The PDK used here is ASAP7 with modified .lib files: the timing, capacitance and power values were changed, while the .lef, .gds and wire RC files are unchanged. All results below are for the modified .lib, and differ from what the original PDK gives.

**src/rtl/maxnet_pkg.sv**
```systemverilog
// Shared types and defaults for the Maxnet winner-take-all engine.
package maxnet_pkg;

  localparam int NUM_NEURONS   = 4;
  localparam int ADDR_W        = 2;
  localparam int DEF_DATA_W    = 16;
  localparam int DEF_EPS_SHIFT = 3;
  localparam int DEF_MAX_ITER  = 64;

  typedef enum logic [1:0] {
    ST_IDLE = 2'd0,
    ST_LOAD = 2'd1,
    ST_ITER = 2'd2,
    ST_DONE = 2'd3
  } state_t;

  // Activation vector at the default width; element i is neuron i.
  typedef logic [NUM_NEURONS-1:0][DEF_DATA_W-1:0] act_arr_t;

endpackage

```
**src/rtl/maxnet_update.sv**
```systemverilog
// One Maxnet lateral-inhibition step: all neurons updated from the old values,
// plus the nonzero count and the index of the (last) surviving neuron.
module maxnet_update
  import maxnet_pkg::*;
#(
  parameter int DATA_W    = DEF_DATA_W,
  parameter int EPS_SHIFT = DEF_EPS_SHIFT
) (
  input  logic [NUM_NEURONS-1:0][DATA_W-1:0] act,
  output logic [NUM_NEURONS-1:0][DATA_W-1:0] act_next,
  output logic [2:0]                         nz,
  output logic [ADDR_W-1:0]                  win_idx
);

  localparam int SUM_W = DATA_W + 2;

  logic [SUM_W-1:0] total;

  // Sum of all activations, widened so four full-scale values cannot overflow.
  always_comb begin
    total = '0;
    for (int i = 0; i < NUM_NEURONS; i++) begin
      total = total + {2'b00, act[i]};
    end
  end

  // Inhibit each neuron by eps * (sum of the others), clamping at zero.
  always_comb begin
    logic [SUM_W-1:0] inh;
    inh      = '0;
    act_next = '0;
    nz       = 3'd0;
    win_idx  = '0;
    for (int i = 0; i < NUM_NEURONS; i++) begin
      inh = (total - {2'b00, act[i]}) >> EPS_SHIFT;
      if ({2'b00, act[i]} > inh) begin
        // inh < act[i] here, so the truncation is lossless
        act_next[i] = act[i] - inh[DATA_W-1:0];
        nz          = nz + 3'd1;
        win_idx     = ADDR_W'(i);
      end else begin
        act_next[i] = '0;
      end
    end
  end

endmodule

```
**src/rtl/maxnet_engine.sv**
```systemverilog
// Maxnet engine: loads four activations from memory, iterates inhibition until
// at most one neuron survives or MAX_ITER is hit. Optional MAXNET_ITER_COUNT_EN adds iter_count.
module maxnet_engine
  import maxnet_pkg::*;
#(
  parameter int DATA_W    = DEF_DATA_W,
  parameter int EPS_SHIFT = DEF_EPS_SHIFT,
  parameter int MAX_ITER  = DEF_MAX_ITER
) (
  input  logic              clk,
  input  logic              rst,
  input  logic              start,
  output logic [ADDR_W-1:0] mem_addr,
  input  logic [31:0]       mem_rdata,
  output logic              busy,
  output logic              done,
  output logic              winner_valid,
  output logic [ADDR_W-1:0] winner_idx,
  output logic [DATA_W-1:0] winner_val,
  output logic              timeout
`ifdef MAXNET_ITER_COUNT_EN
  ,
  output logic [$clog2(MAX_ITER+1)-1:0] iter_count
`endif
);

  localparam int CNT_W = $clog2(MAX_ITER + 1);

  state_t                            state_r;
  state_t                            state_nx;
  logic [ADDR_W-1:0]                 load_cnt_r;
  logic [CNT_W-1:0]                  iter_cnt_r;
  logic [NUM_NEURONS-1:0][DATA_W-1:0] act_r;
  logic [NUM_NEURONS-1:0][DATA_W-1:0] act_next;
  logic [2:0]                        nz;
  logic [ADDR_W-1:0]                 win_idx;
  logic                              resolved;
  logic                              last_iter;
  logic                              winner_valid_r;
  logic [ADDR_W-1:0]                 winner_idx_r;
  logic [DATA_W-1:0]                 winner_val_r;
  logic                              timeout_r;
  logic                              unused_rdata;

  assign unused_rdata = ^mem_rdata[31:DATA_W];

  maxnet_update #(
    .DATA_W    (DATA_W),
    .EPS_SHIFT (EPS_SHIFT)
  ) u_update (
    .act      (act_r),
    .act_next (act_next),
    .nz       (nz),
    .win_idx  (win_idx)
  );

  assign resolved  = (nz <= 3'd1);
  assign last_iter = (iter_cnt_r == CNT_W'(MAX_ITER - 1));

  // State register.
  always_ff @(posedge clk or posedge rst) begin
    if (rst) begin
      state_r <= ST_IDLE;
    end else begin
      state_r <= state_nx;
    end
  end

  // Next-state logic; start is only honoured when not busy.
  always_comb begin
    state_nx = state_r;
    case (state_r)
      ST_IDLE, ST_DONE: begin
        if (start) state_nx = ST_LOAD;
        else       state_nx = state_r;
      end
      ST_LOAD: begin
        if (load_cnt_r == 2'd3) state_nx = ST_ITER;
        else                    state_nx = ST_LOAD;
      end
      ST_ITER: begin
        if (resolved || last_iter) state_nx = ST_DONE;
        else                       state_nx = ST_ITER;
      end
      default: state_nx = ST_IDLE;
    endcase
  end

  // Load counter, activations, iteration counter and result registers.
  always_ff @(posedge clk or posedge rst) begin
    if (rst) begin
      load_cnt_r     <= '0;
      iter_cnt_r     <= '0;
      act_r          <= '0;
      winner_valid_r <= 1'b0;
      winner_idx_r   <= '0;
      winner_val_r   <= '0;
      timeout_r      <= 1'b0;
    end else begin
      case (state_r)
        ST_IDLE, ST_DONE: begin
          if (start) begin
            load_cnt_r     <= '0;
            iter_cnt_r     <= '0;
            winner_valid_r <= 1'b0;
            winner_idx_r   <= '0;
            winner_val_r   <= '0;
            timeout_r      <= 1'b0;
          end
        end
        ST_LOAD: begin
          act_r[load_cnt_r] <= mem_rdata[DATA_W-1:0];
          load_cnt_r        <= load_cnt_r + 2'd1;
          iter_cnt_r        <= '0;
        end
        ST_ITER: begin
          act_r      <= act_next;
          iter_cnt_r <= iter_cnt_r + CNT_W'(1);
          if (resolved) begin
            winner_valid_r <= (nz == 3'd1);
            winner_idx_r   <= (nz == 3'd1) ? win_idx : '0;
            winner_val_r   <= (nz == 3'd1) ? act_next[win_idx] : '0;
          end else if (last_iter) begin
            timeout_r <= 1'b1;
          end
        end
        default: begin
          load_cnt_r <= '0;
        end
      endcase
    end
  end

  assign mem_addr     = load_cnt_r;
  assign busy         = (state_r == ST_LOAD) || (state_r == ST_ITER);
  assign done         = (state_r == ST_DONE);
  assign winner_valid = winner_valid_r;
  assign winner_idx   = winner_idx_r;
  assign winner_val   = winner_val_r;
  assign timeout      = timeout_r;
`ifdef MAXNET_ITER_COUNT_EN
  assign iter_count   = iter_cnt_r;
`endif

endmodule
```
**config.mk**
```make
export PLATFORM = asap7
export DESIGN_NAME = maxnet_engine
export DESIGN_NICKNAME = d
export VERILOG_FILES = /design/src/rtl/maxnet_pkg.sv /design/src/rtl/maxnet_update.sv /design/src/rtl/maxnet_engine.sv
export SDC_FILE = /design/constraint.sdc
export NUM_CORES = 1
export LEC_CHECK = 0
export BC_NLDM_LIB_FILES = /design/modified/asap7sc7p5t_AO_RVT_FF_nldm_211120.lib /design/modified/asap7sc7p5t_INVBUF_RVT_FF_nldm_220122.lib /design/modified/asap7sc7p5t_OA_RVT_FF_nldm_211120.lib /design/modified/asap7sc7p5t_SIMPLE_RVT_FF_nldm_211120.lib /design/modified/asap7sc7p5t_SEQ_RVT_FF_nldm_220123.lib
export BUFFER_PORTS_ARGS = -buffer_cell BUFx4_ASAP7_75t_R
export CAP_MARGIN = 10
export CELL_PAD_IN_SITES_DETAIL_PLACEMENT = 1
export CELL_PAD_IN_SITES_GLOBAL_PLACEMENT = 2
export CORE_MARGIN = 1.5
export CORE_UTILIZATION = 43
export CORNER = BC
export DETAILED_ROUTE_END_ITERATION = 10
export PLACE_DENSITY_LB_ADDON = 0.1
export SLEW_MARGIN = 20
export SYNTH_ARGS = -nofsm -noshare
export SYNTH_HDL_FRONTEND = slang
export SYNTH_SLANG_ARGS = --single-unit
```
**constraint.sdc**
```tcl
# times in ps, capacitances in fF
create_clock -name clk -period 680 [get_ports clk]
set_clock_uncertainty 15 [all_clocks]
set_input_delay 102 -clock clk [delete_from_list [all_inputs] [get_ports clk]]
set_output_delay 102 -clock clk [all_outputs]
set_load 1 [all_outputs]
```
**asap7_excerpts/config.mk**
```make
# From asap7/config.mk (excerpt)
# A value set with ?= is a default, which the design's own settings replace.
export DONT_USE_CELLS          = *x1p*_ASAP7* *xp*_ASAP7*
export DONT_USE_CELLS          += SDF* ICG*
export MIN_ROUTING_LAYER       ?= M2
export MIN_CLK_ROUTING_LAYER   ?= M4
export MAX_ROUTING_LAYER       ?= M7
```
**asap7_excerpts/tech.lef**
```lef
# From asap7/lef/asap7_tech_1x_201209.lef (excerpt)
LAYER M2
  TYPE ROUTING ;
  DIRECTION HORIZONTAL ;
  WIDTH 0.018 ;
  PITCH 0.045 0.036 ;
END M2
LAYER M3
  TYPE ROUTING ;
  DIRECTION VERTICAL ;
  PITCH 0.036 ;
  WIDTH 0.018 ;
END M3
LAYER M4
  TYPE ROUTING ;
  DIRECTION HORIZONTAL ;
  PITCH 0.048 ;
  WIDTH 0.024 ;
END M4
LAYER M5
  TYPE ROUTING ;
  DIRECTION VERTICAL ;
  PITCH 0.048 ;
  WIDTH 0.024 ;
END M5
LAYER M6
  TYPE ROUTING ;
  DIRECTION HORIZONTAL ;
  PITCH 0.064 ;
  WIDTH 0.032 ;
END M6
LAYER M7
  TYPE ROUTING ;
  DIRECTION VERTICAL ;
  PITCH 0.064 ;
  WIDTH 0.032 ;
  TYPE ROUTING ;
  DIRECTION VERTICAL ;
END M7
# From asap7/lef/asap7sc7p5t_28_R_1x_220121a.lef (excerpt)
SITE asap7sc7p5t
  CLASS CORE ;
  SIZE 0.054 BY 0.270 ;
END asap7sc7p5t
```
**asap7_excerpts/setRC.tcl**
```tcl
# From asap7/setRC.tcl (excerpt)
# kohm/um and fF/um, for estimates until the routed wires are extracted.
set_layer_rc -layer M2 -resistance 4.62311E-02 -capacitance 1.84542E-01
set_layer_rc -layer M3 -resistance 3.63251E-02 -capacitance 1.53955E-01
set_layer_rc -layer M4 -resistance 2.03083E-02 -capacitance 1.89434E-01
set_layer_rc -layer M5 -resistance 1.93005E-02 -capacitance 1.71593E-01
set_layer_rc -layer M6 -resistance 1.18619E-02 -capacitance 1.76146E-01
set_layer_rc -layer M7 -resistance 1.25311E-02 -capacitance 1.47030E-01
set_wire_rc -signal -resistance 3.23151E-02 -capacitance 1.73323E-01
set_wire_rc -clock -resistance 5.13971E-02 -capacitance 1.44549E-01
```
**asap7_excerpts/modified/cells.lib**
```liberty
/* modified .lib: these are not the original PDK's values */
/* An excerpt, not the whole library; the values are the modified ones that the flow read. It holds,
   for a selection of cell families, the type with the most total area after synthesis (run 1). Some
   cells of the worst setup path after synthesis (run 1) are included. Some of that path's arcs have
   their delay table, with only the index points near the path's slews and loads. Where several
   tables fit an arc's edges, the slowest sets its delay; tables that set no delay on this path are
   left out. Further tables are examples, with their first few index points only. Units and nominal
   conditions, the same in each file, are given once. Other cells, attributes and tables are
   omitted. */
/* /design/modified/asap7sc7p5t_AO_RVT_FF_nldm_211120.lib (modified) */
library (asap7sc7p5t_AO_RVT_FF_nldm_211120) {
  delay_model : table_lookup;
  capacitive_load_unit (1,ff);
  leakage_power_unit : "1pW";
  time_unit : "1ps";
  voltage_unit : "1V";
  input_threshold_pct_fall : 50;
  input_threshold_pct_rise : 50;
  nom_voltage : 0.77;
  output_threshold_pct_fall : 50;
  output_threshold_pct_rise : 50;
  slew_lower_threshold_pct_fall : 10;
  slew_lower_threshold_pct_rise : 10;
  slew_upper_threshold_pct_fall : 90;
  slew_upper_threshold_pct_rise : 90;
  lu_table_template (delay_template_7x7_x1) {
    variable_1 : input_net_transition;
    variable_2 : total_output_net_capacitance;
  }
  cell (AO21x1_ASAP7_75t_R) {
    area : 0.08748;
    leakage_power () {
      value : 63.9718;
    }
    pin (Y) {
      direction : output;
      function : "(A1 * A2) + (B)";
      max_capacitance : 46.08;
    }
    pin (A1) {
      direction : input;
      capacitance : 0.527007;
      rise_capacitance : 0.527007;
      fall_capacitance : 0.519857;
    }
    pin (A2) {
      direction : input;
      capacitance : 0.539047;
      rise_capacitance : 0.539047;
      fall_capacitance : 0.538901;
    }
    pin (B) {
      direction : input;
      capacitance : 0.539294;
      rise_capacitance : 0.532795;
      fall_capacitance : 0.539294;
    }
  }
  cell (AOI211x1_ASAP7_75t_R) {
    area : 0.17496;
    pin (Y) {
      direction : output;
      function : "(!A1 * !B * !C) + (!A2 * !B * !C)";
      max_capacitance : 46.08;
      timing () {
        related_pin : "A2";
        timing_sense : negative_unate;
        timing_type : combinational;
        cell_fall (delay_template_7x7_x1) {
          index_1 ("5, 10");
          index_2 ("1.44, 2.88");
          values ( \
            "13.7456, 19.2868", \
            "15.0719, 20.5615" \
          );
        }
      }
    }
    pin (A1) {
      direction : input;
      capacitance : 0.778404;
      rise_capacitance : 0.771035;
      fall_capacitance : 0.778404;
    }
    pin (A2) {
      direction : input;
      capacitance : 0.84745;
      rise_capacitance : 0.834009;
      fall_capacitance : 0.84745;
    }
    pin (B) {
      direction : input;
      capacitance : 0.828812;
      rise_capacitance : 0.814948;
      fall_capacitance : 0.828812;
    }
    pin (C) {
      direction : input;
      capacitance : 0.900728;
      rise_capacitance : 0.900728;
      fall_capacitance : 0.899325;
    }
  }
}
/* /design/modified/asap7sc7p5t_INVBUF_RVT_FF_nldm_220122.lib (modified) */
library (asap7sc7p5t_INVBUF_RVT_FF_nldm_211120) {
  lu_table_template (delay_template_7x7_x1) {
    variable_1 : input_net_transition;
    variable_2 : total_output_net_capacitance;
  }
  cell (BUFx2_ASAP7_75t_R) {
    area : 0.0729;
    leakage_power () {
      value : 72.1922;
    }
    pin (Y) {
      direction : output;
      function : "A";
      max_capacitance : 92.16;
    }
    pin (A) {
      direction : input;
      capacitance : 0.478945;
      rise_capacitance : 0.478945;
      fall_capacitance : 0.478666;
    }
  }
  cell (BUFx6f_ASAP7_75t_R) {
    area : 0.1458;
    pin (Y) {
      direction : output;
      function : "A";
      max_capacitance : 184.32;
      timing () {
        related_pin : "A";
        timing_sense : positive_unate;
        timing_type : combinational;
        cell_fall (delay_template_7x7_x1) {
          index_1 ("5, 10, 20, 40");
          index_2 ("2.88, 5.76, 11.52, 23.04");
          values ( \
            "10.0294, 11.432, 13.789, 17.9702", \
            "11.494, 12.8863, 15.2607, 19.4335", \
            "14.1389, 15.5528, 17.8837, 22.0542", \
            "17.935, 19.4274, 21.8664, 26.1268" \
          );
        }
      }
    }
    pin (A) {
      direction : input;
      capacitance : 1.10652;
      rise_capacitance : 1.10652;
      fall_capacitance : 1.10358;
    }
  }
  cell (INVx1_ASAP7_75t_R) {
    area : 0.04374;
    leakage_power () {
      value : 31.9639;
    }
    pin (Y) {
      direction : output;
      function : "!A";
      max_capacitance : 46.08;
      timing () {
        related_pin : "A";
        timing_sense : negative_unate;
        timing_type : combinational;
        cell_rise (delay_template_7x7_x1) {
          index_1 ("5, 10, 20");
          index_2 ("0.72, 1.44, 2.88");
          values ( \
            "3.65512, 5.04493, 7.76641", \
            "4.69528, 6.22841, 8.93762", \
            "6.1673, 8.20377, 11.4128" \
          );
        }
      }
    }
    pin (A) {
      direction : input;
      capacitance : 0.635856;
      rise_capacitance : 0.635821;
      fall_capacitance : 0.635856;
    }
  }
}
/* /design/modified/asap7sc7p5t_OA_RVT_FF_nldm_211120.lib (modified) */
library (asap7sc7p5t_OA_RVT_FF_nldm_211120) {
  lu_table_template (delay_template_7x7_x1) {
    variable_1 : input_net_transition;
    variable_2 : total_output_net_capacitance;
  }
  cell (OA211x2_ASAP7_75t_R) {
    area : 0.11664;
    leakage_power () {
      value : 134.041;
    }
    pin (Y) {
      direction : output;
      function : "(A1 * B * C) + (A2 * B * C)";
      max_capacitance : 92.16;
    }
    pin (A1) {
      direction : input;
      capacitance : 0.541166;
      rise_capacitance : 0.536639;
      fall_capacitance : 0.541166;
    }
    pin (A2) {
      direction : input;
      capacitance : 0.570419;
      rise_capacitance : 0.570067;
      fall_capacitance : 0.570419;
    }
    pin (B) {
      direction : input;
      capacitance : 0.437017;
      rise_capacitance : 0.437017;
      fall_capacitance : 0.430291;
    }
    pin (C) {
      direction : input;
      capacitance : 0.447261;
      rise_capacitance : 0.447261;
      fall_capacitance : 0.439142;
    }
  }
  cell (OAI21x1_ASAP7_75t_R) {
    area : 0.11664;
    pin (Y) {
      direction : output;
      function : "(!A1 * !A2) + (!B)";
      max_capacitance : 46.08;
      timing () {
        related_pin : "A2";
        timing_sense : negative_unate;
        timing_type : combinational;
        cell_fall (delay_template_7x7_x1) {
          index_1 ("5, 10, 20");
          index_2 ("5.76, 11.52, 23.04");
          values ( \
            "8.96005, 15.2718, 27.8845", \
            "9.53106, 15.8373, 28.4715", \
            "10.6475, 16.9577, 29.5864" \
          );
        }
      }
    }
    pin (A1) {
      direction : input;
      capacitance : 1.23921;
      rise_capacitance : 1.23921;
      fall_capacitance : 1.22492;
    }
    pin (A2) {
      direction : input;
      capacitance : 1.07892;
      rise_capacitance : 1.07761;
      fall_capacitance : 1.07892;
    }
    pin (B) {
      direction : input;
      capacitance : 1.37889;
      rise_capacitance : 1.37827;
      fall_capacitance : 1.37889;
    }
  }
}
/* /design/modified/asap7sc7p5t_SIMPLE_RVT_FF_nldm_211120.lib (modified) */
library (asap7sc7p5t_SIMPLE_RVT_FF_nldm_250407) {
  lu_table_template (delay_template_7x7) {
    variable_1 : input_net_transition;
    variable_2 : total_output_net_capacitance;
  }
  power_lut_template (power_template_7x7) {
    variable_1 : input_transition_time;
    variable_2 : total_output_net_capacitance;
  }
  cell (AND2x2_ASAP7_75t_R) {
    area : 0.08748;
    cell_leakage_power : 67.6282;
    leakage_power () {
      value : 67.6282;
    }
    pin (Y) {
      direction : output;
      function : "(A * B)";
      max_capacitance : 92.16;
    }
    pin (A) {
      direction : input;
      capacitance : 0.480698;
      rise_capacitance : 0.480698;
      fall_capacitance : 0.471101;
    }
    pin (B) {
      direction : input;
      capacitance : 0.490459;
      rise_capacitance : 0.489718;
      fall_capacitance : 0.490459;
    }
  }
  cell (AND5x1_ASAP7_75t_R) {
    area : 0.11664;
    pin (Y) {
      direction : output;
      function : "(A * B * C * D * E)";
      max_capacitance : 368.64;
      timing () {
        related_pin : "B";
        timing_sense : positive_unate;
        timing_type : combinational;
        cell_fall (delay_template_7x7) {
          index_1 ("10, 20, 40");
          index_2 ("5.76, 11.52");
          values ( \
            "16.5206, 24.4218", \
            "18.433, 26.3329", \
            "21.352, 29.2641" \
          );
        }
      }
    }
    pin (A) {
      direction : input;
      capacitance : 0.480914;
      rise_capacitance : 0.479327;
      fall_capacitance : 0.480914;
    }
    pin (B) {
      direction : input;
      capacitance : 0.442883;
      rise_capacitance : 0.442883;
      fall_capacitance : 0.434272;
    }
    pin (C) {
      direction : input;
      capacitance : 0.441682;
      rise_capacitance : 0.441682;
      fall_capacitance : 0.432303;
    }
    pin (D) {
      direction : input;
      capacitance : 0.441408;
      rise_capacitance : 0.441408;
      fall_capacitance : 0.431515;
    }
    pin (E) {
      direction : input;
      capacitance : 0.476344;
      rise_capacitance : 0.476344;
      fall_capacitance : 0.465712;
    }
  }
  cell (MAJx2_ASAP7_75t_R) {
    area : 0.13122;
    cell_leakage_power : 162.831;
    leakage_power () {
      value : 162.831;
    }
    pin (Y) {
      direction : output;
      function : "(A * B) + (A * C) + (B * C)";
      max_capacitance : 92.16;
      timing () {
        related_pin : "B";
        timing_sense : positive_unate;
        timing_type : combinational;
        when : "(A * !C)";
        cell_fall (delay_template_7x7) {
          index_1 ("10, 20, 40");
          index_2 ("1.44, 2.88");
          values ( \
            "14.7233, 16.421", \
            "16.682, 18.3759", \
            "20.2292, 21.9834" \
          );
        }
      }
    }
    pin (A) {
      direction : input;
      capacitance : 0.640286;
      rise_capacitance : 0.640286;
      fall_capacitance : 0.63999;
    }
    pin (B) {
      direction : input;
      capacitance : 1.21318;
      rise_capacitance : 1.20246;
      fall_capacitance : 1.21318;
    }
    pin (C) {
      direction : input;
      capacitance : 1.04475;
      rise_capacitance : 1.04227;
      fall_capacitance : 1.04475;
    }
  }
  cell (NAND2x1_ASAP7_75t_R) {
    area : 0.08748;
    cell_leakage_power : 49.6555;
    leakage_power () {
      value : 49.6555;
    }
    pin (Y) {
      direction : output;
      function : "(!A) + (!B)";
      max_capacitance : 46.08;
      timing () {
        related_pin : "A";
        timing_sense : negative_unate;
        timing_type : combinational;
        cell_rise (delay_template_7x7) {
          index_1 ("5, 10");
          index_2 ("0.72, 1.44, 2.88");
          values ( \
            "5.42846, 6.83004, 9.55451", \
            "6.57579, 7.98574, 10.7288" \
          );
        }
      }
      internal_power () {
        related_pin : "B";
        rise_power (power_template_7x7) {
          index_1 ("5, 10");
          index_2 ("0.72, 1.44, 2.88");
          values ( \
            "0.139856, 0.152907, 0.16485", \
            "0.127557, 0.13888, 0.152052" \
          );
        }
      }
    }
    pin (A) {
      direction : input;
      capacitance : 1.01424;
      rise_capacitance : 1.01424;
      fall_capacitance : 0.982591;
    }
    pin (B) {
      direction : input;
      capacitance : 1.01572;
      rise_capacitance : 1.0142;
      fall_capacitance : 1.01572;
    }
  }
  cell (NOR2x1_ASAP7_75t_R) {
    area : 0.08748;
    cell_leakage_power : 33.0285;
    leakage_power () {
      value : 33.0285;
    }
    pin (Y) {
      direction : output;
      function : "(!A * !B)";
      max_capacitance : 46.08;
      timing () {
        related_pin : "B";
        timing_sense : negative_unate;
        timing_type : combinational;
        cell_rise (delay_template_7x7) {
          index_1 ("5, 10, 20");
          index_2 ("0.72, 1.44, 2.88");
          values ( \
            "4.06167, 5.39606, 7.96967", \
            "4.99851, 6.41247, 9.00708", \
            "6.20075, 8.0937, 11.1305" \
          );
        }
      }
    }
    pin (A) {
      direction : input;
      capacitance : 1.01318;
      rise_capacitance : 0.979058;
      fall_capacitance : 1.01318;
    }
    pin (B) {
      direction : input;
      capacitance : 1.0269;
      rise_capacitance : 1.0269;
      fall_capacitance : 1.02507;
    }
  }
  cell (OR2x2_ASAP7_75t_R) {
    area : 0.08748;
    cell_leakage_power : 68.3514;
    leakage_power () {
      value : 68.3514;
    }
    pin (Y) {
      direction : output;
      function : "(A) + (B)";
      max_capacitance : 92.16;
      timing () {
        related_pin : "A";
        timing_sense : positive_unate;
        timing_type : combinational;
        cell_fall (delay_template_7x7) {
          index_1 ("5, 10, 20");
          index_2 ("1.44, 2.88");
          values ( \
            "9.63972, 11.0648", \
            "10.3275, 11.7515", \
            "11.6238, 13.0483" \
          );
        }
      }
    }
    pin (A) {
      direction : input;
      capacitance : 0.459295;
      rise_capacitance : 0.449209;
      fall_capacitance : 0.459295;
    }
    pin (B) {
      direction : input;
      capacitance : 0.457634;
      rise_capacitance : 0.457634;
      fall_capacitance : 0.457177;
    }
  }
  cell (TIEHIx1_ASAP7_75t_R) {
    area : 0.04374;
    cell_leakage_power : 0.968628;
    leakage_power () {
      value : 0.968628;
    }
    pin (H) {
      direction : output;
      function : "1";
    }
  }
  cell (XNOR2x2_ASAP7_75t_R) {
    area : 0.16038;
    cell_leakage_power : 166.714;
    leakage_power () {
      value : 166.714;
    }
    pin (Y) {
      direction : output;
      function : "(A * B) + (!A * !B)";
      max_capacitance : 92.16;
      timing () {
        related_pin : "A";
        timing_sense : non_unate;
        timing_type : combinational;
        cell_rise (delay_template_7x7) {
          index_1 ("5, 10, 20");
          index_2 ("1.44, 2.88");
          values ( \
            "18.6618, 20.7024", \
            "19.7016, 21.7472", \
            "21.5216, 23.5645" \
          );
        }
      }
      internal_power () {
        related_pin : "B";
        rise_power (power_template_7x7) {
          index_1 ("5, 10, 20");
          index_2 ("1.44, 2.88, 5.76");
          values ( \
            "0.832819, 0.845962, 0.857116", \
            "0.824863, 0.83722, 0.849056", \
            "0.82004, 0.832644, 0.844591" \
          );
        }
      }
    }
    pin (A) {
      direction : input;
      capacitance : 0.844147;
      rise_capacitance : 0.839147;
      fall_capacitance : 0.844147;
    }
    pin (B) {
      direction : input;
      capacitance : 0.791185;
      rise_capacitance : 0.791185;
      fall_capacitance : 0.716209;
    }
  }
}
/* /design/modified/asap7sc7p5t_SEQ_RVT_FF_nldm_220123.lib (modified) */
library (asap7sc7p5t_SEQ_RVT_FF_nldm_220123) {
  lu_table_template (delay_template_7x7) {
    variable_1 : input_net_transition;
    variable_2 : total_output_net_capacitance;
  }
  power_lut_template (passive_power_template_7x1) {
    variable_1 : input_transition_time;
  }
  cell (DFFASRHQNx1_ASAP7_75t_R) {
    area : 0.37908;
    leakage_power () {
      value : 236.432;
    }
    pin (QN) {
      direction : output;
      function : "IQN";
      max_capacitance : 46.08;
      timing () {
        related_pin : "CLK";
        timing_sense : non_unate;
        timing_type : rising_edge;
        cell_fall (delay_template_7x7) {
          index_1 ("5, 10");
          index_2 ("1.44, 2.88");
          values ( \
            "38.4187, 44.4188", \
            "39.879, 45.8798" \
          );
        }
      }
    }
    pin (CLK) {
      direction : input;
      capacitance : 0.4629;
      rise_capacitance : 0.4629;
      fall_capacitance : 0.462721;
      internal_power () {
        when : "(!D * !RESETN * !SETN * !QN)";
        rise_power (passive_power_template_7x1) {
          index_1 ("5, 10, 20");
          values ( \
            "0.270945, 0.267025, 0.263227" \
          );
        }
      }
    }
    pin (D) {
      direction : input;
      capacitance : 0.573555;
      rise_capacitance : 0.573555;
      fall_capacitance : 0.57087;
    }
    pin (RESETN) {
      direction : input;
      capacitance : 0.738676;
      rise_capacitance : 0.738676;
      fall_capacitance : 0.736279;
    }
    pin (SETN) {
      direction : input;
      capacitance : 1.0713;
      rise_capacitance : 1.06914;
      fall_capacitance : 1.0713;
    }
    ff (IQN,IQNN) {
      clear : "!SETN";
      clocked_on : "CLK";
      next_state : "!D";
      preset : "!RESETN";
    }
  }
}
```
The following results are with the modified .lib, not the original.
* The excerpt's cells in the synthesized netlist (run 1)
Instances and area:
- DFFASRHQNx1 | count 95, area of all instances 36.013 µm²
- XNOR2x2 | count 159, area of all instances 25.500 µm²
- NAND2x1 | count 131, area of all instances 11.460 µm²
- MAJx2 | count 86, area of all instances 11.285 µm²
- AND2x2 | count 125, area of all instances 10.935 µm²
- AO21x1 | count 102, area of all instances 8.923 µm²
- OA211x2 | count 75, area of all instances 8.748 µm²
- BUFx2 | count 112, area of all instances 8.165 µm²
- NOR2x1 | count 80, area of all instances 6.998 µm²
- INVx1 | count 148, area of all instances 6.474 µm²
- OR2x2 | count 69, area of all instances 6.036 µm²
- OAI21x1 | count 47, area of all instances 5.482 µm²
- AOI211x1 | count 20, area of all instances 3.499 µm²
- AND5x1 | count 14, area of all instances 1.633 µm²
- BUFx6f | count 8, area of all instances 1.166 µm²
- TIEHIx1 | count 1, area of all instances 0.044 µm²
- types not in the excerpt (35) | count 693, area of all instances 91.708 µm²
- all cells | count 1965, area of all instances 244.069 µm²

* Worst setup path after synthesis (run 1), arc by arc
Ideal clock, no wire load.
Launch: path type reg-to-reg, clock arrival at the launching flip-flop 0.0 ps
Arc by arc:
- DFFASRHQNx1 | arc CLK to QN, transitions rise to fall, slew at the input 0.0 ps, fanout 2, load capacitance 2.46 fF, arc delay 41.2 ps, output arrival 41.2 ps
- BUFx2 | arc A to Y, transitions fall to fall, slew at the input 23.3 ps, fanout 6, load capacitance 5.84 fF, arc delay 21.6 ps, output arrival 62.8 ps
- MAJx2 | arc B to Y, transitions fall to fall, slew at the input 15.3 ps, fanout 1, load capacitance 1.04 fF, arc delay 15.3 ps, output arrival 78.1 ps
- MAJx2 | arc C to Y, transitions fall to fall, slew at the input 5.3 ps, fanout 2, load capacitance 1.89 fF, arc delay 13.6 ps, output arrival 91.7 ps
- MAJx2 | arc C to Y, transitions fall to fall, slew at the input 7.0 ps, fanout 1, load capacitance 1.04 fF, arc delay 12.9 ps, output arrival 104.7 ps
- MAJx2 | arc C to Y, transitions fall to fall, slew at the input 5.3 ps, fanout 2, load capacitance 1.89 fF, arc delay 13.6 ps, output arrival 118.3 ps
- MAJx2 | arc C to Y, transitions fall to fall, slew at the input 6.7 ps, fanout 1, load capacitance 1.04 fF, arc delay 12.9 ps, output arrival 131.2 ps
- MAJx2 | arc C to Y, transitions fall to fall, slew at the input 5.3 ps, fanout 2, load capacitance 1.76 fF, arc delay 13.5 ps, output arrival 144.7 ps
- MAJx2 | arc C to Y, transitions fall to fall, slew at the input 6.5 ps, fanout 1, load capacitance 1.04 fF, arc delay 12.8 ps, output arrival 157.5 ps
- MAJx2 | arc C to Y, transitions fall to fall, slew at the input 5.3 ps, fanout 2, load capacitance 1.89 fF, arc delay 13.6 ps, output arrival 171.1 ps
- MAJx2 | arc C to Y, transitions fall to fall, slew at the input 6.7 ps, fanout 1, load capacitance 1.04 fF, arc delay 12.9 ps, output arrival 184.0 ps
- MAJx2 | arc C to Y, transitions fall to fall, slew at the input 5.3 ps, fanout 2, load capacitance 1.89 fF, arc delay 13.6 ps, output arrival 197.7 ps
- [... 11 more ...]
- AND5x2 | arc B to Y, transitions rise to rise, slew at the input 5.6 ps, fanout 6, load capacitance 3.61 fF, arc delay 17.1 ps, output arrival 469.6 ps
- AND2x2 | arc A to Y, transitions rise to rise, slew at the input 10.9 ps, fanout 1, load capacitance 0.83 fF, arc delay 8.7 ps, output arrival 478.3 ps
- AOI211x1 | arc A2 to Y, transitions rise to fall, slew at the input 4.0 ps, fanout 2, load capacitance 1.69 fF, arc delay 14.4 ps, output arrival 492.8 ps
- AND5x1 | arc B to Y, transitions fall to fall, slew at the input 23.3 ps, fanout 2, load capacitance 1.47 fF, arc delay 13.0 ps, output arrival 505.8 ps
- OR2x2 | arc A to Y, transitions fall to fall, slew at the input 6.2 ps, fanout 1, load capacitance 0.58 fF, arc delay 9.0 ps, output arrival 514.8 ps
- BUFx3 | arc A to Y, transitions fall to fall, slew at the input 3.4 ps, fanout 8, load capacitance 5.65 fF, arc delay 13.7 ps, output arrival 528.4 ps
- OR3x1 | arc C to Y, transitions fall to fall, slew at the input 10.8 ps, fanout 1, load capacitance 1.10 fF, arc delay 12.8 ps, output arrival 541.3 ps
- BUFx6f | arc A to Y, transitions fall to fall, slew at the input 6.1 ps, fanout 8, load capacitance 4.78 fF, arc delay 11.3 ps, output arrival 552.5 ps
- NOR2x1 | arc B to Y, transitions fall to rise, slew at the input 6.4 ps, fanout 1, load capacitance 1.08 fF, arc delay 5.0 ps, output arrival 557.5 ps
- OAI21x1 | arc A2 to Y, transitions rise to fall, slew at the input 7.2 ps, fanout 9, load capacitance 9.94 fF, arc delay 13.8 ps, output arrival 571.3 ps
- BUFx6f | arc A to Y, transitions fall to fall, slew at the input 26.8 ps, fanout 10, load capacitance 11.32 fF, arc delay 19.1 ps, output arrival 590.5 ps
- OAI22x1 | arc B1 to Y, transitions fall to rise, slew at the input 11.6 ps, fanout 1, load capacitance 0.57 fF, arc delay 5.6 ps, output arrival 596.1 ps
At the end point: arrival 596.1 ps, data required time 651.0 ps, slack 54.9 ps

The following results are with the modified .lib, not the original.
==> key figures, run 1 <==
Routing
  • Routed wire length on M4: 391 um
  • Routed wire length per instance: 3.238 um
  • WL M2: 2.930 mm
  • Total iterations of the first detailed-routing run: 4
  • Vias per cell: 8.811
  • Post-route DRC violation count: 0
  • Post-detailed-routing wire length: 7.157 mm
  • Number of routed nets with antenna violations: 0
  • Detail Route M3 WL: 3.726 mm
  • Total via count after detailed routing: 19473
  • Number of design-rule violations left by the first detailed-router iteration: 452

Hold path
  • Class of the tightest hold or removal check: register to register

Floorplanning
  • Horizontal extent of the die: 26.82 um
  • Height of the die: 26.82 um
  • Initial core utilization: 43.73%
  • Number of placement rows: 87
  • Die Footprint: 719.5 um^2
  • Number of I/O pins: 59
  • Core Area: 558.1 um^2

Final layout
  • Share of layout cells above drive strength 1: 41.26%
  • Final-layout fill cell count: 3707
  • Final net count: 2101
  • # diodes: 0
  • Layout-stage area growth over the synthesis result: 4.516%

Critical path
  • Worst reg2reg setup slack: 16 ps
  • Crit end category: register
  • Crit path max fanout: 11
  • Crit Reg-Reg Startpoint: act_r[0]
  • Master of the slowest instance on the critical path: FAx1
  • Crit-path most repeated cell: MAJx2
  • Data required time at the worst endpoint: 692 ps
  • Worst path arrival time: 675 ps
  • Class of the most critical setup path: register to register
  • Startpoint types: register
  • Reg2reg path depth: 28
  • Worst setup endpoint: winner_val[15]
  • Crit-path max cell delay: 58 ps
  • Reg-to-reg endpoint: winner_val[15]
  • Launch point of the critical path: act_r[0]

Place
  • Final weighted congestion in routability-driven placement: 0.5916
  • Buffers added on ports: 42
  • Half-perimeter wire length of the detailed placement result: 5.762 mm

Timing
  • Maximum frequency from static timing analysis: 1.506 GHz
  • Unrepaired setup endpoints after global routing: false
  • Slew Limit Headroom: 51.26%
  • Final Cycle Share: 97.63%
  • Setup Viol. Count Final: 0
  • Number of pins exceeding their max-slew limit in the final report: 0
  • Setup TNS after final layout: 0 ps
  • Final number of hold-violating endpoints: 0
  • Min cycle time layout: 663.9 ps
  • Slew at the pin closest to its max-slew limit: 156.0 ps

Clock tree
  • Clock-pin slew of the registers on the worst-case setup and hold paths: 20 ps
  • Clk Latency, worst-skew pair: 41 ps
  • Clock tree from TritonCTS: done
  • Number of CTS-inserted buffers: 9
  • CTS max path bufs: 2
  • Library cell used as clock root buffer: BUFx8
  • Sinks on the clock net: 95
  • Hold Buf Count CTS: 0
  • Htree depth: 3

Logic synthesis
  • Adder-cell share of the synthesized area: 7.551%
  • Cell types with the highest counts after synthesis: XNOR2x2, INVx1, NAND2x1, AND2x2, BUFx2
  • Register bit total from synthesis: 95
  • Gate count of the mapped netlist: 1965
  • Post-Syn Area: 244.1 um^2
  • Synth unique cells: 51
  • Synth area leaders: DFFASRHQNx1, XNOR2x2, NAND2x1
  • Biggest area consumer among synthesized cells: DFFASRHQNx1
  • Most common cell in the netlist: XNOR2x2
  • Number of warnings issued by yosys: 1
  • Synthesized-area fraction occupied by ao, oa, aoi and oai cells: 29.28%
  • Simple-Gate Fraction of Synth Area: 25.66%
  • Xor and xnor fraction of the mapped netlist area: 15.52%
  • Top_reg_cell synth: DFFASRHQNx1
  • Main combinational cell family by area after synthesis: compound AO/OA/AOI/OAI gates
  • Syn avg cell area: 0.1242 um^2
  • Share of synthesized registers carrying an async set or reset: 100.0%
  • Area share of the largest cell type after synthesis: 14.76%
  • Share of synthesized area occupied by flip-flops and latches: 14.76%

Global routing
  • Global routing M4 resource utilization: 1.646%
  • Global-route M3 utilization: 25.34%
  • Top Usage Layer GRT: M2
  • M2 demand-to-capacity share in global routing: 26.80%
  • Sum of overflow across all layers after global routing: 0
  • Gr usage total: 11.53%
  • Pin count of the biggest net entering global routing: 71
  • First-pass GRT wire length: 10.40 mm
  • Number of global-route vias before repair: 17136

Run
  • Maximum Capacitance Violations: 0

Run status
  • Result of the run: completed
area by class of cell:
type                            count  area (um^2)  area share [%]
Tie cell                           95        4.155           1.629
Clock inverter                      7        1.735          0.6802
Tap cell                          174        5.074           1.989
Timing Repair Buffer               98        9.594           3.761
Clock buffer                        9        1.575          0.6173
Multi-Input combinational cell   1583        190.4           74.64
Inverter                          149        6.546           2.566
Sequential cell                    95        36.01           14.12
routing by layer:
| metal | part of all wire, % | vias up |
|---|---|---|
| M1 | - | 6977 |
| M2 | 41 | 11537 |
| M3 | 52 | 871 |
| M4 | 5.5 | 88 |
| M5 | 1.5 | 0 |
| M6 | 0 | 0 |
| M7 | 0 | - |
layout by cell type, fill, tap and decap left out, drive strengths merged, types with 9 or more instances in the layout:
master,n
AND2,125
AND3,71
AND4,37
AND5,15
AO21,103
AO211,21
AO22,10
AO221,60
AO32,10
AOI21,48
AOI211,20
AOI22,9
BUF,107
DFFASRHQN,95
FA,35
INV,152
MAJ,86
NAND2,131
NAND3,11
NOR2,80
NOR3,16
OA21,79
OA211,75
OA31,17
OAI21,47
OAI22,24
OR2,69
OR3,67
OR4,35
OR5,13
TIEHI,95
XNOR2,170
XOR2,65
how the worst min path moves through the flow:
stage / start / to / slack (ps) / cells past startpoint
after floorplan: winner_val[0] / winner_val[0] / 17 / 1
after global placement: winner_val[12] / winner_val[12] / 18 / 1
after detailed placement: winner_valid / winner_valid / 18 / 1
after CTS: winner_val[11] / winner_val[11] / 18 / 1
after global routing: winner_val[12] / winner_val[12] / 19 / 1
final: winner_val[11] / winner_val[11] / 18 / 1
cells by family after synthesis:
kind of cell | count (synthesis)
and+or+nand+nor | 670
buffers and inverters | 286
xor gates and xnor gates | 235
other | 1
DFF | 95
adders and majority gates | 121
AOI/OAI and AO/OA | 557
metrics by stage:
stage | hold slack, ps | instances | instance area [um^2] | worst slack, ps | util, %
after detailed placement | 17.75 | 2186 | 251.1 | 17.37 | 44.99
after CTS | 18.01 | 2202 | 254.4 | 13.72 | 45.58
after global routing | 19.01 | 2210 | 255.1 | 3.399 | 45.71
final | 17.88 | 2210 | 255.1 | 16.15 | 45.71
after global placement | 17.57 | 2186 | 251.1 | 20.26 | 44.99
after floorplan | 16.57 | 2059 | 248.2 | 54.92 | -
critical path: cells and delay by family, from the launching register on:
family,cells,cell delay (ps)
adders and majority gates,7,141
DFF,1,42
AOI/OAI and AO/OA,10,187
and+or+nand+nor,4,66
buffers and inverters,2,40
xor gates and xnor gates,5,136
flip-flops by register name, indices dropped and copies added (netlist names):
| name | cells |
|---|---|
| timeout | 1 |
| iter_cnt_r | 7 |
| winner_valid | 1 |
| winner_idx | 2 |
| state_r | 2 |
| mem_addr | 2 |
| act_r | 64 |
| winner_val | 16 |
timing repair:
| item | in CTS | in global routing |
|---|---|---|
| hold endpoints to repair | 0 | 0 |
| resized for setup | 0 | 0 |
| endpoints found under the setup margin | 0 | 19 |
| setup buffers | 0 | 8 |
Power of run 1 is not shown: default switching activity piles up to over one toggle a cycle in this logic, so the estimate is an artifact.
==> run 2: changes to the inputs <==
--- a/config.mk
+++ b/config.mk
@@ -11,11 +11,13 @@
 export CELL_PAD_IN_SITES_DETAIL_PLACEMENT = 1
 export CELL_PAD_IN_SITES_GLOBAL_PLACEMENT = 2
 export CORE_MARGIN = 1.5
-export CORE_UTILIZATION = 43
+export CORE_UTILIZATION = 42
 export CORNER = BC
 export DETAILED_ROUTE_END_ITERATION = 10
 export PLACE_DENSITY_LB_ADDON = 0.1
 export SLEW_MARGIN = 20
 export SYNTH_ARGS = -nofsm -noshare
 export SYNTH_HDL_FRONTEND = slang
+export SYNTH_HIERARCHICAL = 1
+export SYNTH_MINIMUM_KEEP_SIZE = 0
 export SYNTH_SLANG_ARGS = --single-unit
The following results are with the modified .lib, not the original.
==> run 2 against run 1 <==
  * Hold slack better by 0.11 ps
  * Non-clock buffer count stayed put
  * Sequential cell count stayed put
  * Critical path type unchanged
==> key figures, run 2 <==
Final layout
  • # diodes: 0
  • Top reg by flops: act_r
  • Count of non-filler cells in the finished layout: 2191
  • Design area: 244.0 um^2
  • Layout-stage area growth over the synthesis result: 4.719%
  • Final-layout fill cell count: 3680
  • Final net count: 2100
  • Top library cells by usage in the layout, fill and taps aside: INVx1, XNOR2x2, OR3x1, OA211x2, OR2x2
  • Largest register FFs: 64
  • Most common cell after layout, fill and taps aside: INVx1
  • Share of layout cells above drive strength 1: 42.00%

Global routing
  • Number of global-route vias before repair: 16456
  • Gr usage total: 11.51%
  • Pin count of the biggest net entering global routing: 60
  • Sum of overflow across all layers after global routing: 0
  • First-pass GRT wire length: 9.994 mm

Timing
  • Final Cycle Share: 97.56%
  • Unrepaired setup endpoints after global routing: false
  • Setup TNS after final layout: 0 ps
  • Setup Viol. Count Final: 0
  • Final number of hold-violating endpoints: 0
  • Maximum frequency from static timing analysis: 1.507 GHz
  • Slew Limit Headroom: 53.66%
  • Min cycle time layout: 663.4 ps
  • Number of pins exceeding their max-slew limit in the final report: 0
  • Slew at the pin closest to its max-slew limit: 148.3 ps
  • Worst hold slack across all endpoints: 17.99 ps

Logic synthesis
  • Gate count of the mapped netlist: 1930
  • Biggest area consumer among synthesized cells: DFFASRHQNx1
  • Syn avg cell area: 0.1207 um^2
  • Register bit total from synthesis: 95
  • Share of synthesized area occupied by flip-flops and latches: 15.46%
  • Number of warnings issued by yosys: 33
  • Post-Syn Area: 233.0 um^2
  • Synth unique cells: 48
  • Synth area leaders: DFFASRHQNx1, XNOR2x2, OA211x2
  • Area share of the largest cell type after synthesis: 15.46%
  • Top_reg_cell synth: DFFASRHQNx1
  • Cell types with the highest counts after synthesis: INVx1, XNOR2x2, OR3x1, OA211x2, OR2x2
  • Most common cell in the netlist: INVx1
  • Share of synthesized registers carrying an async set or reset: 100.0%

Place
  • Half-perimeter wire length of the detailed placement result: 5.566 mm
  • Placed Instances: 2173
  • Final weighted congestion in routability-driven placement: 0.6027
  • Buffers added on ports: 42
  • Placed instance area: 241.6 um^2

Clock tree
  • Htree depth: 3
  • Buffer count from post-CTS setup fixing: 0
  • Sinks on the clock net: 95
  • Hold Buf Count CTS: 0
  • CTS max path bufs: 2
  • Library cell used as clock root buffer: BUFx8
  • Number of gates resized after CTS: 0
  • Clock-pin slew of the registers on the worst-case setup and hold paths: 13 ps
  • Number of CTS-inserted buffers: 9
  • Clk Latency, worst-skew pair: 37 ps
  • Clock tree from TritonCTS: done

Routing
  • Vias per cell: 8.370
  • Total iterations of the first detailed-routing run: 4
  • Routed wire length on M4: 342 um
  • Detail Route M3 WL: 3.788 mm
  • Number of design-rule violations left by the first detailed-router iteration: 305
  • Routed wire length per instance: 3.146 um
  • Post-detailed-routing wire length: 6.893 mm
  • Number of routed nets with antenna violations: 0
  • Post-route DRC violation count: 0
  • Total via count after detailed routing: 18338
  • WL M2: 2.638 mm

Floorplanning
  • Number of I/O pins: 59
  • Number of placement rows: 86
  • Die Footprint: 705.0 um^2
  • Horizontal extent of the die: 26.55 um
  • Core Area: 545.4 um^2
  • Height of the die: 26.55 um
  • Initial core utilization: 42.71%

Hold path
  • Class of the tightest hold or removal check: register to register

Critical path
  • Data required time at the worst endpoint: 689 ps
  • Crit path max fanout: 36
  • Master of the slowest instance on the critical path: FAx1
  • Crit end category: register
  • Crit-path max cell delay: 61 ps
  • Worst path arrival time: 672 ps
  • Class of the most critical setup path: register to register
  • Startpoint types: register

Run
  • Maximum Capacitance Violations: 0

Run status
  • Result of the run: completed
run 2: cell count changes after synthesis, moves of 24 or more:
cell | before | now
AND2x2 | 125 | 101
AND3x1 | 71 | 42
AO221x1 | 60 | 24
AOI21x1 | 48 | 22
BUFx2 | 112 | 87
INVx1 | 148 | 231
NAND2x1 | 131 | 90
OA211x2 | 75 | 117
OA21x2 | 79 | 49
OR2x2 | 69 | 104
OR3x1 | 67 | 137
run 2: critical path, delay by kind of cell, from the launching register on:
family / cells / cell delay (ps)
AOI/OAI and AO/OA: 6 / 97
xor gates and xnor gates: 2 / 65
adders and majority gates: 7 / 174
buffers and inverters: 6 / 79
DFF: 1 / 37
and+or+nand+nor: 10 / 155
run 2: layout make-up:
type,count,area [um^2],share of cell area (%)
clock buffer,13,1.997,0.8187
tie,95,4.155,1.703
inverter,236,10.44,4.279
sequential,95,36.01,14.76
clock inverter,3,0.1895,0.07769
timing repair buffer,98,9.244,3.789
multi-input combinational,1479,176.9,72.52
tap,172,5.016,2.056
run 2: final timing paths:
path | endpoint | slack, ps | depth (start not counted) | from
min | winner_val[7] | 18 | 1 | winner_val[7]
min in group asynchronous | iter_cnt_r[2] | 68 | 2 | rst
max | winner_val[2] | 17 | 31 | act_r[23]
min reg2reg | winner_val[7] | 18 | 1 | winner_val[7]
max reg2reg | winner_val[2] | 17 | 31 | act_r[23]
max in group asynchronous | act_r[17] | 479 | 3 | rst
run 2: logic make-up after synthesis:
kind of cell             after synthesis  share of synthesized area [%]
AND/OR/NAND/NOR                      642                          25.38
XOR/XNOR                             210                          14.49
buffers and inverters                355                          8.586
adder cells (fa/ha/maj)              143                          9.650
other                                  1                        0.01877
flip-flops                            95                          15.46
AO/OA/AOI/OAI                        484                          26.42
run 2: through the flow:
stage	setup WS, ps	util (%)
global route	3.164	44.73
floorplan	2.508	-
detailed placement	21.19	44.30
global placement	25.66	44.30
finish	16.60	44.73
CTS	17.80	44.70
run 2: metal layers:
| metal | vias to the layer above | share of wire [%] | track usage (%) |
|---|---|---|---|
| M7 | - | 0 | 0 |
| M6 | 0 | 0 | 0 |
| M5 | 0 | 1.8 | 1.481 |
| M4 | 74 | 5.0 | 1.432 |
| M3 | 693 | 55 | 26.66 |
| M2 | 10912 | 38 | 25.33 |
| M1 | 6659 | - | - |
Power of run 2 is left out for the same reason.
==> run 3: changes to the inputs <==
--- a/config.mk
+++ b/config.mk
@@ -5,13 +5,14 @@
 export SDC_FILE = /design/constraint.sdc
 export NUM_CORES = 1
 export LEC_CHECK = 0
+export ABC_AREA = 1
 export BC_NLDM_LIB_FILES = /design/modified/asap7sc7p5t_AO_RVT_FF_nldm_211120.lib /design/modified/asap7sc7p5t_INVBUF_RVT_FF_nldm_220122.lib /design/modified/asap7sc7p5t_OA_RVT_FF_nldm_211120.lib /design/modified/asap7sc7p5t_SIMPLE_RVT_FF_nldm_211120.lib /design/modified/asap7sc7p5t_SEQ_RVT_FF_nldm_220123.lib
 export BUFFER_PORTS_ARGS = -buffer_cell BUFx4_ASAP7_75t_R
 export CAP_MARGIN = 10
 export CELL_PAD_IN_SITES_DETAIL_PLACEMENT = 1
 export CELL_PAD_IN_SITES_GLOBAL_PLACEMENT = 2
 export CORE_MARGIN = 1.5
-export CORE_UTILIZATION = 42
+export CORE_UTILIZATION = 41
 export CORNER = BC
 export DETAILED_ROUTE_END_ITERATION = 10
 export PLACE_DENSITY_LB_ADDON = 0.1
The following results are with the modified .lib, not the original.
==> run 3 against run 2 <==
  * Cell count rose by 24%
  * Synthesized cell count rose by 26%
  * Sequential cell count did not move
  * Critical path depth rose by 4
  * Sequential share of layout area fell by 1.3 points
  * Design area rose by 9.7%
  * Global-route usage fell by 0.27 points
  * Register-to-register slack improved by 23 ps
  * Wire length rose by 7.1%
  * First-iteration DRC count fell by 5.9%
==> key figures, run 3 <==
Run status
  • Result of the run: completed

Final layout
  • Final net count: 2610
  • Top library cells by usage in the layout, fill and taps aside: INVx1, OAI21x1, NAND2x1, NOR2x1, AND2x2
  • Area of combinational cells with multiple inputs: 188.5 um^2
  • Share of layout cells above drive strength 1: 19.49%
  • Final-layout fill cell count: 4520
  • # diodes: 0
  • Count of non-filler cells in the finished layout: 2713
  • Top reg by flops: act_r
  • Largest register FFs: 64
  • Most common cell after layout, fill and taps aside: INVx1
  • Layout-stage area growth over the synthesis result: 4.558%
  • Sequential cell area: 36.01 um^2

Global routing
  • Gr usage total: 11.24%
  • First-pass GRT wire length: 10.89 mm
  • Number of global-route vias before repair: 18497
  • Pin count of the biggest net entering global routing: 54
  • Sum of overflow across all layers after global routing: 0

Logic synthesis
  • Gate count of the mapped netlist: 2435
  • Most common cell in the netlist: INVx1
  • Biggest area consumer among synthesized cells: OAI21x1
  • Post-Syn Area: 255.9 um^2
  • Synth area leaders: OAI21x1, DFFASRHQNx1, NAND2x1
  • Area share of the largest cell type after synthesis: 22.65%
  • Top_reg_cell synth: DFFASRHQNx1
  • Synth unique cells: 43
  • Register bit total from synthesis: 95
  • Share of synthesized registers carrying an async set or reset: 100.0%
  • Share of synthesized area occupied by flip-flops and latches: 14.07%
  • Number of warnings issued by yosys: 33
  • Cell types with the highest counts after synthesis: INVx1, OAI21x1, NAND2x1, NOR2x1, AND2x2
  • Syn avg cell area: 0.1051 um^2

Timing
  • Final number of hold-violating endpoints: 0
  • Slew Limit Headroom: 51.28%
  • Setup TNS after final layout: 0 ps
  • Number of pins exceeding their max-slew limit in the final report: 0
  • Maximum frequency from static timing analysis: 1.563 GHz
  • Final Cycle Share: 94.12%
  • Min cycle time layout: 640.0 ps
  • Setup Viol. Count Final: 0
  • Slew at the pin closest to its max-slew limit: 155.9 ps
  • Unrepaired setup endpoints after global routing: false
  • Worst hold slack across all endpoints: 17.78 ps

Critical path
  • Worst path arrival time: 659 ps
  • Crit-path max cell delay: 43 ps
  • Data required time at the worst endpoint: 699 ps
  • Crit end category: register
  • Crit path max fanout: 48
  • Master of the slowest instance on the critical path: XOR2x2
  • Class of the most critical setup path: register to register
  • Crit-path most repeated cell: OAI21x1
  • Startpoint types: register

Clock tree
  • Library cell used as clock root buffer: BUFx8
  • Clock-pin slew of the registers on the worst-case setup and hold paths: 17 ps
  • CTS max path bufs: 2
  • Clock tree from TritonCTS: done
  • Number of CTS-inserted buffers: 9
  • Sinks on the clock net: 95
  • Htree depth: 3
  • Buffer count from post-CTS setup fixing: 0
  • Hold Buf Count CTS: 0
  • Number of gates resized after CTS: 0
  • Clk Latency, worst-skew pair: 42 ps

Routing
  • Post-route DRC violation count: 0
  • Number of design-rule violations left by the first detailed-router iteration: 287
  • Post-detailed-routing wire length: 7.384 mm
  • Total via count after detailed routing: 19765
  • Total iterations of the first detailed-routing run: 5
  • Number of routed nets with antenna violations: 0
  • Routed wire length per instance: 2.722 um
  • Vias per cell: 7.285

Place
  • Placed Instances: 2697
  • Buffers added on ports: 42
  • Final weighted congestion in routability-driven placement: 0.6007
  • Half-perimeter wire length of the detailed placement result: 6.382 mm

Run
  • Maximum Capacitance Violations: 0

Floorplanning
  • Initial core utilization: 41.29%
  • Horizontal extent of the die: 27.98 um
  • Height of the die: 27.98 um
  • Number of placement rows: 92
  • Core Area: 619.7 um^2
  • Die Footprint: 783.0 um^2
  • Number of I/O pins: 59

Hold path
  • Class of the tightest hold or removal check: register to register
==> run 3: logic make-up (layout without fill, tap and decap cells) <==
| kind of cell | Yosys count | after routing | synth area share, % |
|---|---|---|---|
| flip-flops | 95 | 95 | 14.07 |
| AO/OA/AOI/OAI | 634 | 634 | 28.83 |
| buffers and inverters | 628 | 628 | 12.23 |
| other | 1 | 95 | 0.01709 |
| adder cells (fa/ha/maj) | 62 | 62 | 4.632 |
| AND/OR/NAND/NOR | 960 | 960 | 36.74 |
| XOR/XNOR | 55 | 55 | 3.481 |
==> run 3: final cells by class <==
class | count | share of cell area (%)
Multi-Input combinational cell | 1711 | 70.47
Sequential cell | 95 | 13.46
Inverter | 561 | 9.454
Tap cell | 184 | 2.005
Timing Repair Buffer | 51 | 1.918
Tie cell | 95 | 1.553
Clock buffer | 9 | 0.5885
Clock inverter | 7 | 0.5558
==> run 3: final timing paths <==
kind / depth (start not counted) / end / startpoint / slack [ps]
worst max-delay path: 35 / winner_val[10] / act_r[17] / 40
max in group asynchronous: 3 / act_r[51] / rst / 498
worst min-delay path: 1 / act_r[41] / act_r[41] / 18
worst max register to register: 35 / winner_val[10] / act_r[17] / 40
worst min register to register: 1 / act_r[41] / act_r[41] / 18
min in group asynchronous: 2 / winner_val[5] / rst / 59
==> run 3: metal layers <==
layer	share of wire, %	track usage [%]	wire length (um)	up-vias
M2	41	25.68	3000	11546
M3	53	25.29	3945	633
M6	0	0	0	0
M7	0	0	0	-
M1	-	-	-	7522
M5	1.2	1.002	87	0
M4	4.8	1.799	351	64
==> run 3: worst max-delay path, delay by kind of cell (launching register included) <==
kind                     cells  cell delay [ps]
XOR/XNOR                     2               72
AO/OA/AOI/OAI               12              109
adder cells (fa/ha/maj)      6              149
flip-flops                   1               38
buffers and inverters        8              110
AND/OR/NAND/NOR              7               99
==> run 3: metrics by stage <==
step / utilization [%] / instance area (um^2) / setup WS (ps)
global route: 43.18 / 267.6 / 18.67
global placement: 42.68 / 264.5 / 62.21
finish: 43.18 / 267.6 / 40.01
floorplan: - / 260.0 / 117.8
CTS: 43.18 / 267.6 / 52.49
detailed placement: 42.68 / 264.5 / 55.96
Power of run 3 is left out for the same reason.
